File: src/rtl/hazard_ctrl_pkg.sv
// Shared definitions for the pipeline hazard controller: state encoding,
// register-number width and the grouped control-output bundle.
package hazard_ctrl_pkg;

    localparam int REG_W = 5;
    localparam logic [REG_W-1:0] ZERO_REG = '0;

    localparam logic [0:0] ST_RUN  = 1'b0;
    localparam logic [0:0] ST_BUSY = 1'b1;

    typedef struct packed {
        logic pc_write;
        logic ifid_write;
        logic ifid_flush;
        logic idex_hold;
        logic idex_bubble;
        logic exmem_bubble;
        logic busy;
    } ctl_t;

    // Free-running pipeline: PC and IF/ID advance, nothing is squashed.
    function automatic ctl_t ctl_run_default();
        ctl_t c;
        c            = '0;
        c.pc_write   = 1'b1;
        c.ifid_write = 1'b1;
        return c;
    endfunction

endpackage

File: src/rtl/hazard_ctrl_sat_counter.sv
// Saturating up-counter with synchronous clear; holds at all-ones.
module sat_counter #(
    parameter int W = 16
) (
    input  logic         clk,
    input  logic         clear,
    input  logic         inc,
    output logic [W-1:0] value
);

    logic [W-1:0] r_value;

    always_ff @(posedge clk) begin
        if (clear) begin
            r_value <= '0;
        end else if (inc && (r_value != {W{1'b1}})) begin
            r_value <= r_value + 1'b1;
        end
    end

    assign value = r_value;

endmodule

File: src/rtl/hazard_ctrl.sv
// Pipeline hazard controller: load-use stall, taken-branch flush and a
// multi-cycle mul/div wait state with timeout, plus stall/flush counters.
module hazard_ctrl
    import hazard_ctrl_pkg::*;
#(
    parameter int MDU_TIMEOUT = 64,
    parameter int CNT_W       = 16
) (
    input  logic             clk,
    input  logic             reset,
    input  logic [REG_W-1:0] RS_ID,
    input  logic [REG_W-1:0] RT_ID,
    input  logic [REG_W-1:0] RT_EX,
    input  logic             MemRead_EX,
    input  logic             BranchTaken_EX,
    input  logic             MduStart_EX,
    input  logic             MduDone,
    output logic             PCWrite,
    output logic             IFIDWrite,
    output logic             IFIDFlush,
    output logic             IDEXHold,
    output logic             IDEXBubble,
    output logic             EXMEMBubble,
    output logic             Busy,
    output logic             MduErr,
    output logic [CNT_W-1:0] StallCnt,
    output logic [CNT_W-1:0] FlushCnt
);

    localparam int BW = (MDU_TIMEOUT > 1) ? $clog2(MDU_TIMEOUT) : 1;
    localparam logic [BW-1:0] TIMEOUT_LAST = BW'(MDU_TIMEOUT - 1);

    logic [0:0]    r_state;
    logic [0:0]    w_state_next;
    logic [BW-1:0] r_busy_cnt;
    logic          r_mdu_err;
    logic          w_set_err;
    logic          w_load_use;
    logic          w_timeout;
    ctl_t          w_ctl;

    assign w_load_use = MemRead_EX && (RT_EX != ZERO_REG) &&
                        ((RT_EX == RS_ID) || (RT_EX == RT_ID));
    assign w_timeout  = (r_busy_cnt == TIMEOUT_LAST);

    always_comb begin
        w_ctl        = ctl_run_default();
        w_state_next = r_state;
        w_set_err    = 1'b0;
        if (!reset) begin
            if (r_state == ST_RUN) begin
                if (BranchTaken_EX) begin
                    w_ctl.ifid_flush  = 1'b1;
                    w_ctl.idex_bubble = 1'b1;
                end else if (MduStart_EX) begin
                    w_ctl.pc_write     = 1'b0;
                    w_ctl.ifid_write   = 1'b0;
                    w_ctl.idex_hold    = 1'b1;
                    w_ctl.exmem_bubble = 1'b1;
                    w_state_next       = ST_BUSY;
                end else if (w_load_use) begin
                    w_ctl.pc_write    = 1'b0;
                    w_ctl.ifid_write  = 1'b0;
                    w_ctl.idex_bubble = 1'b1;
                end
            end else begin
                // Done and timeout both release with zero extra latency.
                w_ctl.busy = 1'b1;
                if (MduDone) begin
                    w_state_next = ST_RUN;
                end else if (w_timeout) begin
                    w_state_next = ST_RUN;
                    w_set_err    = 1'b1;
                end else begin
                    w_ctl.pc_write     = 1'b0;
                    w_ctl.ifid_write   = 1'b0;
                    w_ctl.idex_hold    = 1'b1;
                    w_ctl.exmem_bubble = 1'b1;
                end
            end
        end
    end

    always_ff @(posedge clk) begin
        if (reset) begin
            r_state    <= ST_RUN;
            r_busy_cnt <= '0;
            r_mdu_err  <= 1'b0;
        end else begin
            r_state <= w_state_next;
            // Held at zero while running, so it is zero on the first BUSY cycle.
            if (r_state == ST_RUN) begin
                r_busy_cnt <= '0;
            end else begin
                r_busy_cnt <= r_busy_cnt + 1'b1;
            end
            if (w_set_err) begin
                r_mdu_err <= 1'b1;
            end
        end
    end

    sat_counter #(.W(CNT_W)) u_stall_cnt (
        .clk   (clk),
        .clear (reset),
        .inc   (!w_ctl.pc_write),
        .value (StallCnt)
    );

    sat_counter #(.W(CNT_W)) u_flush_cnt (
        .clk   (clk),
        .clear (reset),
        .inc   (w_ctl.ifid_flush),
        .value (FlushCnt)
    );

    assign PCWrite     = w_ctl.pc_write;
    assign IFIDWrite   = w_ctl.ifid_write;
    assign IFIDFlush   = w_ctl.ifid_flush;
    assign IDEXHold    = w_ctl.idex_hold;
    assign IDEXBubble  = w_ctl.idex_bubble;
    assign EXMEMBubble = w_ctl.exmem_bubble;
    assign Busy        = w_ctl.busy;
    assign MduErr      = r_mdu_err;

endmodule

File: config.mk
export PLATFORM = ihp-sg13g2
export DESIGN_NAME = hazard_ctrl
export DESIGN_NICKNAME = d
export VERILOG_FILES = /design/src/rtl/hazard_ctrl_pkg.sv /design/src/rtl/hazard_ctrl_sat_counter.sv /design/src/rtl/hazard_ctrl.sv
export SDC_FILE = /design/constraint.sdc
export NUM_CORES = 1
export LEC_CHECK = 0
export BUFFER_PORTS_ARGS = -buffer_cell sg13g2_buf_2
export CAP_MARGIN = 20
export CORE_MARGIN = 18
export CORE_UTILIZATION = 30
export DETAILED_ROUTE_END_ITERATION = 8
export HOLD_SLACK_MARGIN = 0.06
export PLACE_DENSITY = 0.53
export SYNTH_ARGS = -nofsm -noshare
export SYNTH_HDL_FRONTEND = slang
export SYNTH_HIERARCHICAL = 1
export SYNTH_SLANG_ARGS = --single-unit
File: constraint.sdc
create_clock -name clk -period 3.36 [get_ports clk]
set_input_delay 0.672 -clock clk [delete_from_list [all_inputs] [get_ports clk]]
set_output_delay 0.672 -clock clk [all_outputs]
set_load 0.005 [all_outputs]
File: ihp-sg13g2_excerpts/config.mk
# Some lines of ihp-sg13g2/config.mk
# The design's config.mk overrides what is set with ?=.
export DONT_USE_CELLS += \
sg13g2_lgcp_1 \
sg13g2_sighold \
sg13g2_slgcp_1 \
sg13g2_dfrbp_2
export MIN_ROUTING_LAYER    ?= Metal2
export MAX_ROUTING_LAYER    ?= Metal5
File: ihp-sg13g2_excerpts/tech.lef
# Some lines of ihp-sg13g2/lef/sg13g2_tech.lef
LAYER Metal1
  TYPE ROUTING ;
  DIRECTION HORIZONTAL ;
  PITCH 0.42 ;
  WIDTH 0.16 ;
END Metal1
LAYER Metal2
  TYPE ROUTING ;
  DIRECTION VERTICAL ;
  PITCH 0.48 ;
  WIDTH 0.20 ;
END Metal2
LAYER Metal3
  TYPE ROUTING ;
  DIRECTION HORIZONTAL ;
  PITCH 0.42 ;
  WIDTH 0.20 ;
END Metal3
LAYER Metal4
  TYPE ROUTING ;
  DIRECTION VERTICAL ;
  PITCH 0.48 ;
  WIDTH 0.20 ;
END Metal4
LAYER Metal5
  TYPE ROUTING ;
  DIRECTION HORIZONTAL ;
  PITCH 0.42 ;
  WIDTH 0.20 ;
END Metal5
# Some lines of ihp-sg13g2/lef/sg13g2_stdcell.lef
SITE CoreSite
  CLASS CORE ;
  SIZE 0.48 BY 3.78 ;
END CoreSite
File: ihp-sg13g2_excerpts/setRC.tcl
# Some lines of ihp-sg13g2/setRC.tcl
# kohm/um and pF/um, for estimates until the routed wires are extracted.
set_layer_rc -layer Metal2 -resistance 2.53519E-03 -capacitance 1.69121E-04
set_layer_rc -layer Metal3 -resistance 1.54329E-03 -capacitance 1.82832E-04
set_layer_rc -layer Metal4 -resistance 6.31424E-04 -capacitance 1.66454E-04
set_layer_rc -layer Metal5 -resistance 6.84051E-04 -capacitance 8.57431E-05
set_wire_rc -signal -resistance 2.07259E-03 -capacitance 1.73072E-04
set_wire_rc -clock -resistance 2.48603E-03 -capacitance 1.44812E-04
File: ihp-sg13g2_excerpts/cells.lib
/* An excerpt, not the whole library; the values are those that the flow read. It holds, for a
   selection of cell families, the type with the most total area after synthesis. It also covers
   part of the worst setup path after layout. Delay tables are given for some arcs of that path, cut
   to the rows and columns near its slews and loads. Other cells, attributes and tables are omitted.
   */
/* ihp-sg13g2/lib/sg13g2_stdcell_typ_1p20V_25C.lib */
library (sg13g2_stdcell_typ_1p20V_25C) {
  delay_model : table_lookup;
  capacitive_load_unit (1,pf);
  leakage_power_unit : "1pW";
  time_unit : "1ns";
  voltage_unit : "1V";
  input_threshold_pct_fall : 50;
  input_threshold_pct_rise : 50;
  nom_temperature : 25;
  nom_voltage : 1.2;
  output_threshold_pct_fall : 50;
  output_threshold_pct_rise : 50;
  slew_lower_threshold_pct_fall : 20;
  slew_lower_threshold_pct_rise : 20;
  slew_upper_threshold_pct_fall : 80;
  slew_upper_threshold_pct_rise : 80;
  operating_conditions (sg13g2_stdcell_typ_1p20V_25C) {
    process : 1;
    temperature : 25;
    voltage : 1.2;
  }
  lu_table_template (TIMING_DELAY_7x7ds1) {
    variable_1 : input_net_transition;
    variable_2 : total_output_net_capacitance;
  }
  cell (sg13g2_a21oi_1) {
    area : 9.072;
    cell_leakage_power : 114.477;
    pin (Y) {
      direction : "output";
      function : "!((A1*A2)+B1)";
      max_capacitance : 0.3;
    }
    pin (A1) {
      direction : "input";
      capacitance : 0.00301392;
      rise_capacitance : 0.00298592;
      fall_capacitance : 0.00304192;
    }
    pin (A2) {
      direction : "input";
      capacitance : 0.00304949;
      rise_capacitance : 0.00309582;
      fall_capacitance : 0.00300316;
    }
    pin (B1) {
      direction : "input";
      capacitance : 0.00287829;
      rise_capacitance : 0.0029488;
      fall_capacitance : 0.00280779;
    }
  }
  cell (sg13g2_buf_2) {
    area : 9.072;
    pin (X) {
      direction : "output";
      function : "A";
      max_capacitance : 0.6;
      timing () {
        related_pin : "A";
        timing_sense : positive_unate;
        timing_type : combinational;
        cell_rise (TIMING_DELAY_7x7ds1) {
          index_1 ("0.0186, 0.0966");
          index_2 ("0.001, 0.0468");
          values ( \
            "0.0560683, 0.126202", \
            "0.0935084, 0.164723" \
          );
        }
        cell_fall (TIMING_DELAY_7x7ds1) {
          index_1 ("0.0186, 0.0966");
          index_2 ("0.001, 0.0468, 0.078");
          values ( \
            "0.0610477, 0.122568, 0.157706", \
            "0.0973287, 0.160149, 0.195372" \
          );
        }
      }
    }
    pin (A) {
      direction : "input";
      capacitance : 0.00261926;
      rise_capacitance : 0.002663;
      fall_capacitance : 0.00257552;
    }
  }
  cell (sg13g2_dfrbpq_1) {
    area : 48.9888;
    cell_leakage_power : 510.516;
    pin (Q) {
      direction : "output";
      function : "IQ";
      max_capacitance : 0.3;
    }
    pin (CLK) {
      direction : "input";
      capacitance : 0.00276968;
      rise_capacitance : 0.00296935;
      fall_capacitance : 0.00253673;
    }
    pin (D) {
      direction : "input";
      capacitance : 0.00141962;
      rise_capacitance : 0.00140953;
      fall_capacitance : 0.00142972;
    }
    pin (RESET_B) {
      direction : "input";
      capacitance : 0.00508666;
      rise_capacitance : 0.00509659;
      fall_capacitance : 0.00507838;
    }
    ff (IQ,IQN) {
      clear : "RESET_B'";
      clocked_on : "CLK";
      next_state : "D";
    }
  }
  cell (sg13g2_nor2_1) {
    area : 7.2576;
    cell_leakage_power : 82.9235;
    pin (Y) {
      direction : "output";
      function : "!(A+B)";
      max_capacitance : 0.3;
      timing () {
        related_pin : "B";
        timing_sense : negative_unate;
        timing_type : combinational;
        cell_rise (TIMING_DELAY_7x7ds1) {
          index_1 ("0.0186, 0.0966, 0.174");
          index_2 ("0.001, 0.0234");
          values ( \
            "0.0354437, 0.167884", \
            "0.0583183, 0.203188", \
            "0.0706742, 0.236449" \
          );
        }
      }
    }
    pin (A) {
      direction : "input";
      capacitance : 0.00304068;
      rise_capacitance : 0.00301218;
      fall_capacitance : 0.00306918;
    }
    pin (B) {
      direction : "input";
      capacitance : 0.00291906;
      rise_capacitance : 0.00299277;
      fall_capacitance : 0.00284534;
    }
  }
  cell (sg13g2_nor2b_1) {
    area : 9.072;
    pin (Y) {
      direction : "output";
      function : "!(A+!B_N)";
      max_capacitance : 0.3;
      timing () {
        related_pin : "B_N";
        timing_sense : positive_unate;
        timing_type : combinational;
        cell_fall (TIMING_DELAY_7x7ds1) {
          index_1 ("0.0186, 0.0966");
          index_2 ("0.001, 0.0234");
          values ( \
            "0.0589287, 0.112919", \
            "0.0923238, 0.147495" \
          );
        }
      }
    }
    pin (A) {
      direction : "input";
      capacitance : 0.00292348;
      rise_capacitance : 0.00299738;
      fall_capacitance : 0.00284958;
    }
    pin (B_N) {
      direction : "input";
      capacitance : 0.00226593;
      rise_capacitance : 0.00229613;
      fall_capacitance : 0.00223574;
    }
  }
  cell (sg13g2_nor4_1) {
    area : 10.8864;
    pin (Y) {
      direction : "output";
      function : "!(A+B+C+D)";
      max_capacitance : 0.3;
      timing () {
        related_pin : "D";
        timing_sense : negative_unate;
        timing_type : combinational;
        cell_fall (TIMING_DELAY_7x7ds1) {
          index_1 ("0.0966, 0.174, 0.3294");
          index_2 ("0.001, 0.0234");
          values ( \
            "0.0511428, 0.123533", \
            "0.0647452, 0.158773", \
            "0.0816772, 0.211649" \
          );
        }
      }
    }
    pin (A) {
      direction : "input";
      capacitance : 0.00298675;
      rise_capacitance : 0.0029524;
      fall_capacitance : 0.00302109;
    }
    pin (B) {
      direction : "input";
      capacitance : 0.003003;
      rise_capacitance : 0.00299387;
      fall_capacitance : 0.00301212;
    }
    pin (C) {
      direction : "input";
      capacitance : 0.00297233;
      rise_capacitance : 0.00298617;
      fall_capacitance : 0.00295848;
    }
    pin (D) {
      direction : "input";
      capacitance : 0.00283259;
      rise_capacitance : 0.00292446;
      fall_capacitance : 0.00274073;
    }
  }
  cell (sg13g2_o21ai_1) {
    area : 9.072;
    cell_leakage_power : 126.64;
    pin (Y) {
      direction : "output";
      function : "!((A1+A2)*B1)";
      max_capacitance : 0.3;
      timing () {
        related_pin : "A2";
        timing_sense : negative_unate;
        timing_type : combinational;
        cell_rise (TIMING_DELAY_7x7ds1) {
          index_1 ("0.0186, 0.0966, 0.174");
          index_2 ("0.001, 0.0234");
          values ( \
            "0.0584838, 0.216364", \
            "0.0878974, 0.251992", \
            "0.108542, 0.286795" \
          );
        }
      }
    }
    pin (A1) {
      direction : "input";
      capacitance : 0.00337155;
      rise_capacitance : 0.00346418;
      fall_capacitance : 0.00327892;
    }
    pin (A2) {
      direction : "input";
      capacitance : 0.0033406;
      rise_capacitance : 0.00352754;
      fall_capacitance : 0.00315366;
    }
    pin (B1) {
      direction : "input";
      capacitance : 0.00320963;
      rise_capacitance : 0.00329962;
      fall_capacitance : 0.00311964;
    }
  }
  cell (sg13g2_or4_1) {
    area : 14.5152;
    pin (X) {
      direction : "output";
      function : "(A+B+C+D)";
      max_capacitance : 0.3;
      timing () {
        related_pin : "A";
        timing_sense : positive_unate;
        timing_type : combinational;
        cell_fall (TIMING_DELAY_7x7ds1) {
          index_1 ("0.0186, 0.0966, 0.174");
          index_2 ("0.001, 0.0234, 0.039");
          values ( \
            "0.186325, 0.273292, 0.314355", \
            "0.21251, 0.299456, 0.341238", \
            "0.231399, 0.318971, 0.360401" \
          );
        }
      }
    }
    pin (A) {
      direction : "input";
      capacitance : 0.00258785;
      rise_capacitance : 0.00260102;
      fall_capacitance : 0.00257468;
    }
    pin (B) {
      direction : "input";
      capacitance : 0.00249715;
      rise_capacitance : 0.00253225;
      fall_capacitance : 0.00246206;
    }
    pin (C) {
      direction : "input";
      capacitance : 0.00246439;
      rise_capacitance : 0.00251537;
      fall_capacitance : 0.00241342;
    }
    pin (D) {
      direction : "input";
      capacitance : 0.00238229;
      rise_capacitance : 0.00248657;
      fall_capacitance : 0.00227801;
    }
  }
  cell (sg13g2_xor2_1) {
    area : 14.5152;
    cell_leakage_power : 184.817;
    pin (X) {
      direction : "output";
      function : "(A^B)";
      max_capacitance : 0.3;
    }
    pin (A) {
      direction : "input";
      capacitance : 0.00574527;
      rise_capacitance : 0.00581365;
      fall_capacitance : 0.00567688;
    }
    pin (B) {
      direction : "input";
      capacitance : 0.00513561;
      rise_capacitance : 0.00521677;
      fall_capacitance : 0.00505445;
    }
  }
}
# The excerpt's cells in the synthesized netlist

Cells by type:

| cell type        | count | total area (um^2) |
|---|---|---|
| dfrbpq_1         | 40    | 1,959.6 |
| a21oi_1          | 25    | 226.8 |
| o21ai_1          | 21    | 190.5 |
| xor2_1           | 13    | 188.7 |
| nor2_1           | 23    | 166.9 |
| nor2b_1          | 10    | 90.7 |
| nor4_1           | 6     | 65.3 |
| or4_1            | 1     | 14.5 |
| other types (22) | 116   | 1,192.0 |
| all cells        | 255   | 4,095.0 |

# Slew, load and delay along the final worst setup path

With extracted wires. A load is pins plus wire; the timer also models wire resistance, so a delay can differ from the table's value at that load.

Path kind: input to output
Arrival at the input port: 0.6720 ns

Arcs:

| cell type | arc    | transitions | wire delay to the input (ns) | slew at the input (ns) | load (pF) | arc delay (ns) |
|---|---|---|---|---|---|---|
| buf_2     | A->X   | fall->fall  | 0.0000                       | 0.0001                 | 0.0174    | 0.0742 |
| or4_1     | A->X   | fall->fall  | 0.0001                       | 0.0379                 | 0.0055    | 0.2102 |
| o21ai_1   | A2->Y  | fall->rise  | 0.0000                       | 0.0486                 | 0.0097    | 0.1322 |
| nor4_1    | D->Y   | rise->fall  | 0.0001                       | 0.1291                 | 0.0034    | 0.0656 |
| nor2b_1   | B_N->Y | fall->fall  | 0.0000                       | 0.0441                 | 0.0092    | 0.0897 |
| nor2_1    | B->Y   | fall->rise  | 0.0001                       | 0.0526                 | 0.0078    | 0.0876 |
| buf_2     | A->X   | rise->rise  | 0.0001                       | 0.0848                 | 0.0086    | 0.0997 |

Data arrival time: 1.4318 ns
Required time: 2.6880 ns
Path slack: 1.2562 ns

==> impl_summary.md <==
Floorplanning
The area of the die is 23400 um^2. Tap insertion was completed with 0 tapcells. From bottom edge to top edge, the die measures 153 um. The total core area is 13200 um^2. The initial utilization of the core area, before any placement, comes to 0.311. The floorplan has 30 rows. The top-level I/O count is 61. From left edge to right edge, the die measures 153 um.

Pwr
The analysis attributes to cell leakage a power of 518 nW. The power density of the placed cells is 179 nW/um^2. The maximum ir drop on the vdd rail is 1.92 mV. The total power draw is 0.000900 W.

Timing
For the finished layout, the period the worst path requires is 2.10 ns. Setup violations remaining at the end of the flow were counted as 0. For this run, the top clock speed supported by timing is 0.475 GHz. Setup repair after global routing left no endpoint under its margin.

The number of endpoints with negative hold slack in the final report was 0. The total negative setup slack is 0 ns. The transition time at the pin with the least slew margin is 0.477 ns.

The final clock skew is 0.00380 ns. The number of max-slew violations in the final report came to 0. The number of max-fanout violations in the final report came to 0.

Hold timing on the final database bottoms out at a slack of 0.314 ns. Of the available clock period, the critical path in the final layout requires 0.626. The worst max-slew margin expressed relative to the limit is 0.810. The worst path meets setup with 1.26 ns of slack.

Finish
The finished layout holds 361 standard cells, fillers aside. The antenna diode count is 0. The layout cell share with drive strength beyond 1 is 0.222. The post-layout net count is 384. The filler cell count is 883. The area added between synthesis and finish is 23.0%.

Run status
The flow ran to the end, and the final reports show no timing, DRC or antenna violations.

Route
The mean routed wirelength per cell is 22.2 um. The residual DRC count is 0. Across all layers, the routed design uses 2000 vias. Wire segments on Metal3 add up to 3.80 mm in the final route. The final layout contains routed wiring with a total length of 8.01 mm.

The first detailed-routing pass took 4 iterations. The detailed router put a total of 4.16 mm of wire on Metal2. The initial DRC count is 95.

Summed over all nets, wire length on Metal4 after detailed routing comes to 49 um. In this run the remaining antenna-violating nets after routing total 0. The number of vias per cell is 5.54.

Synthesis
In the post-synthesis netlist, the biggest area contributors are sg13g2_dfrbpq_1 48%, sg13g2_a21oi_1 5.5%, sg13g2_o21ai_1 4.7%, sg13g2_xor2_1 4.6%, sg13g2_nor2_1 4.1%. Synthesis instantiated 30 different standard cells from the library. Sorting the synthesized cells by how often they occur yields 40 x sg13g2_dfrbpq_1, 25 x sg13g2_a21oi_1, 23 x sg13g2_nor2_1. The synthesized design contains 40 register bits. sg13g2_dfrbpq_1 is the most common cell in the netlist.

The average cell area after synthesis is 16.1 um^2. The sequential-to-total area share from yosys stat is 0.479. The largest total area in the synthesized netlist belongs to sg13g2_dfrbpq_1. Summing every instance area after synthesis gives 4100 um^2. The synthesized instance count is 255.

The predominant post-synthesis flop cell is sg13g2_dfrbpq_1. During synthesis, Yosys emitted a total of 5 warnings. The fraction of post-synthesis cell area in the top cell type by area is 0.479.

Hold path
The min-delay analysis places its worst path in the category reg -> reg. The number of cells traversed by the worst hold path is 2.

Clock network
The worst-case clock buffer depth is 2. The CTS tree is done. After clock tree synthesis, the flow added hold-fix buffers numbering 0. Post-CTS repair changed the size of 0 cells.

The library cell used as clock root buffer is sg13g2_buf_4. For this design, the sink count on the clock tree is 40. The setup fix buffers added after clock tree synthesis is 0. The CTS H-tree depth is 3.

The insertion delay to the later sink of the worst-skew pair is 0.22 ns. TritonCTS created 9 clock buffers. After clock tree synthesis, the clock-pin slew on the worst setup and hold paths is 0.04 ns.

Worst setup path
In this design, the stage delay of the slowest critical-path cell is 0.21 ns. The signal on the critical path passes through buf_2, or4_1, o21ai_1, nor4_1, nor2b_1, nor2_1, buf_2. On the critical path, the stage with the largest delay is an instance of sg13g2_or4_1.

At the worst endpoint, the arrival time is 1.43 ns. The number of cells on the worst reg-to-reg path is 9. The critical path launch point type is an input pin. The worst setup path is captured at a primary output. The required time reported for the critical path endpoint is 2.69 ns. The most prevalent standard cell on the critical path is sg13g2_buf_2.

The maximum fanout count along the critical path is 3. The critical path in this run is classified as in -> out.

Run
The number of maximum-capacitance violations is 0.

Global route
The number of global-route vias before repair is 2165. The largest net degree at the start of global routing is 9. Global routing finished with a remaining overflow of 0. The first global-routing pass estimated 12.9 mm of wire. The initial antenna violation count came to 0. The global-route usage over all layers is 0.0487.

Placement
The placer's final routability congestion estimate is 0.565. The count of buffers added on input and output ports is 60. The detailed placer's ending HPWL is 6.36 mm.

The setup slack after placement is 1.26 ns. The instance count after placement with tap cells included is 352.
-- cell usage in the layout, fill, tap and decap left out, types with 4 or more instances in the layout --
| cell | instances |
|---|---|
| sg13g2_buf_2 | 60 |
| sg13g2_dfrbpq_1 | 40 |
| sg13g2_tiehi | 40 |
| sg13g2_a21oi_1 | 25 |
| sg13g2_nor2_1 | 23 |
| sg13g2_o21ai_1 | 21 |
| sg13g2_nand3_1 | 16 |
| sg13g2_inv_1 | 15 |
| sg13g2_xor2_1 | 13 |
| sg13g2_nor2b_1 | 10 |
| sg13g2_nand2_1 | 10 |
| sg13g2_nand4_1 | 10 |
| sg13g2_buf_4 | 9 |
| sg13g2_and2_1 | 8 |
| sg13g2_nor3_1 | 7 |
| sg13g2_and4_1 | 7 |
| sg13g2_nor4_1 | 6 |
| sg13g2_nand2b_1 | 6 |
| sg13g2_mux2_1 | 6 |
| sg13g2_buf_1 | 4 |
| sg13g2_nor3_2 | 4 |
| sg13g2_and3_1 | 4 |
-- critical path, delay by kind of cell --
kind / cells / cell delay, ns
buf+inv: 2 / 0.17
compound gates: 1 / 0.13
simple gates: 4 / 0.46
-- final cells by class --
cell class,count,area (um^2),share of cell area
timing repair buffer,64,573,0.114
sequential,40,1960,0.389
inverter,15,81.6,0.0162
tie,40,290,0.0576
clock buffer,9,131,0.0259
multi-input combinational,193,2000,0.398
-- path summary, 6_finish.rpt --
check                   startpoint                    end  slack [ns]
max reg2reg          r_busy_cnt[0]   u_stall_cnt/value[9]        1.80
min reg2reg  u_flush_cnt/value[10]  u_flush_cnt/value[10]        0.31
max                       RT_EX[0]                PCWrite        1.26
min          u_flush_cnt/value[10]  u_flush_cnt/value[10]        0.31
-- metal layers --
layer / share of wire / up-vias / global-route usage
Metal4: 0.0061 / 0 / 0
Metal2: 0.52 / 886 / 0.114
Metal5: 0 / - / 0
Metal3: 0.47 / 8 / 0.0844
Metal1: - / 1106 / -
-- power by group --
group	total (W)	switching, W	internal, W
Combinational	0.0000432	0.0000246	0.0000186
Sequential	0.000650	0.00000339	0.000646
Clock	0.000207	0.000108	0.0000982
-- kinds of logic after synthesis --
family | after synthesis | share of synthesized area
buffers and inverters | 19 | 0.0270
and+or+nand+nor | 122 | 0.296
DFF | 40 | 0.479
AOI/OAI and AO/OA | 50 | 0.113
other | 3 | 0.00532
xor gates and xnor gates | 15 | 0.0532
muxes | 6 | 0.0266
-- sequential cells by signal (all words and copies together), names as in the netlist --
signal             cells
r_state                1
u_stall_cnt/value     16
MduErr                 1
r_busy_cnt             6
u_flush_cnt/value     16
-- per-stage QoR --
stage          utilization  cell area, um^2
6_report             0.383             5040
5_1_grt              0.383             5040
4_1_cts              0.383             5040
3_5_place_dp         0.373             4910
3_3_place_gp         0.373             4910
2_1_floorplan            -             4360
Power figures use the tool's default switching activity.
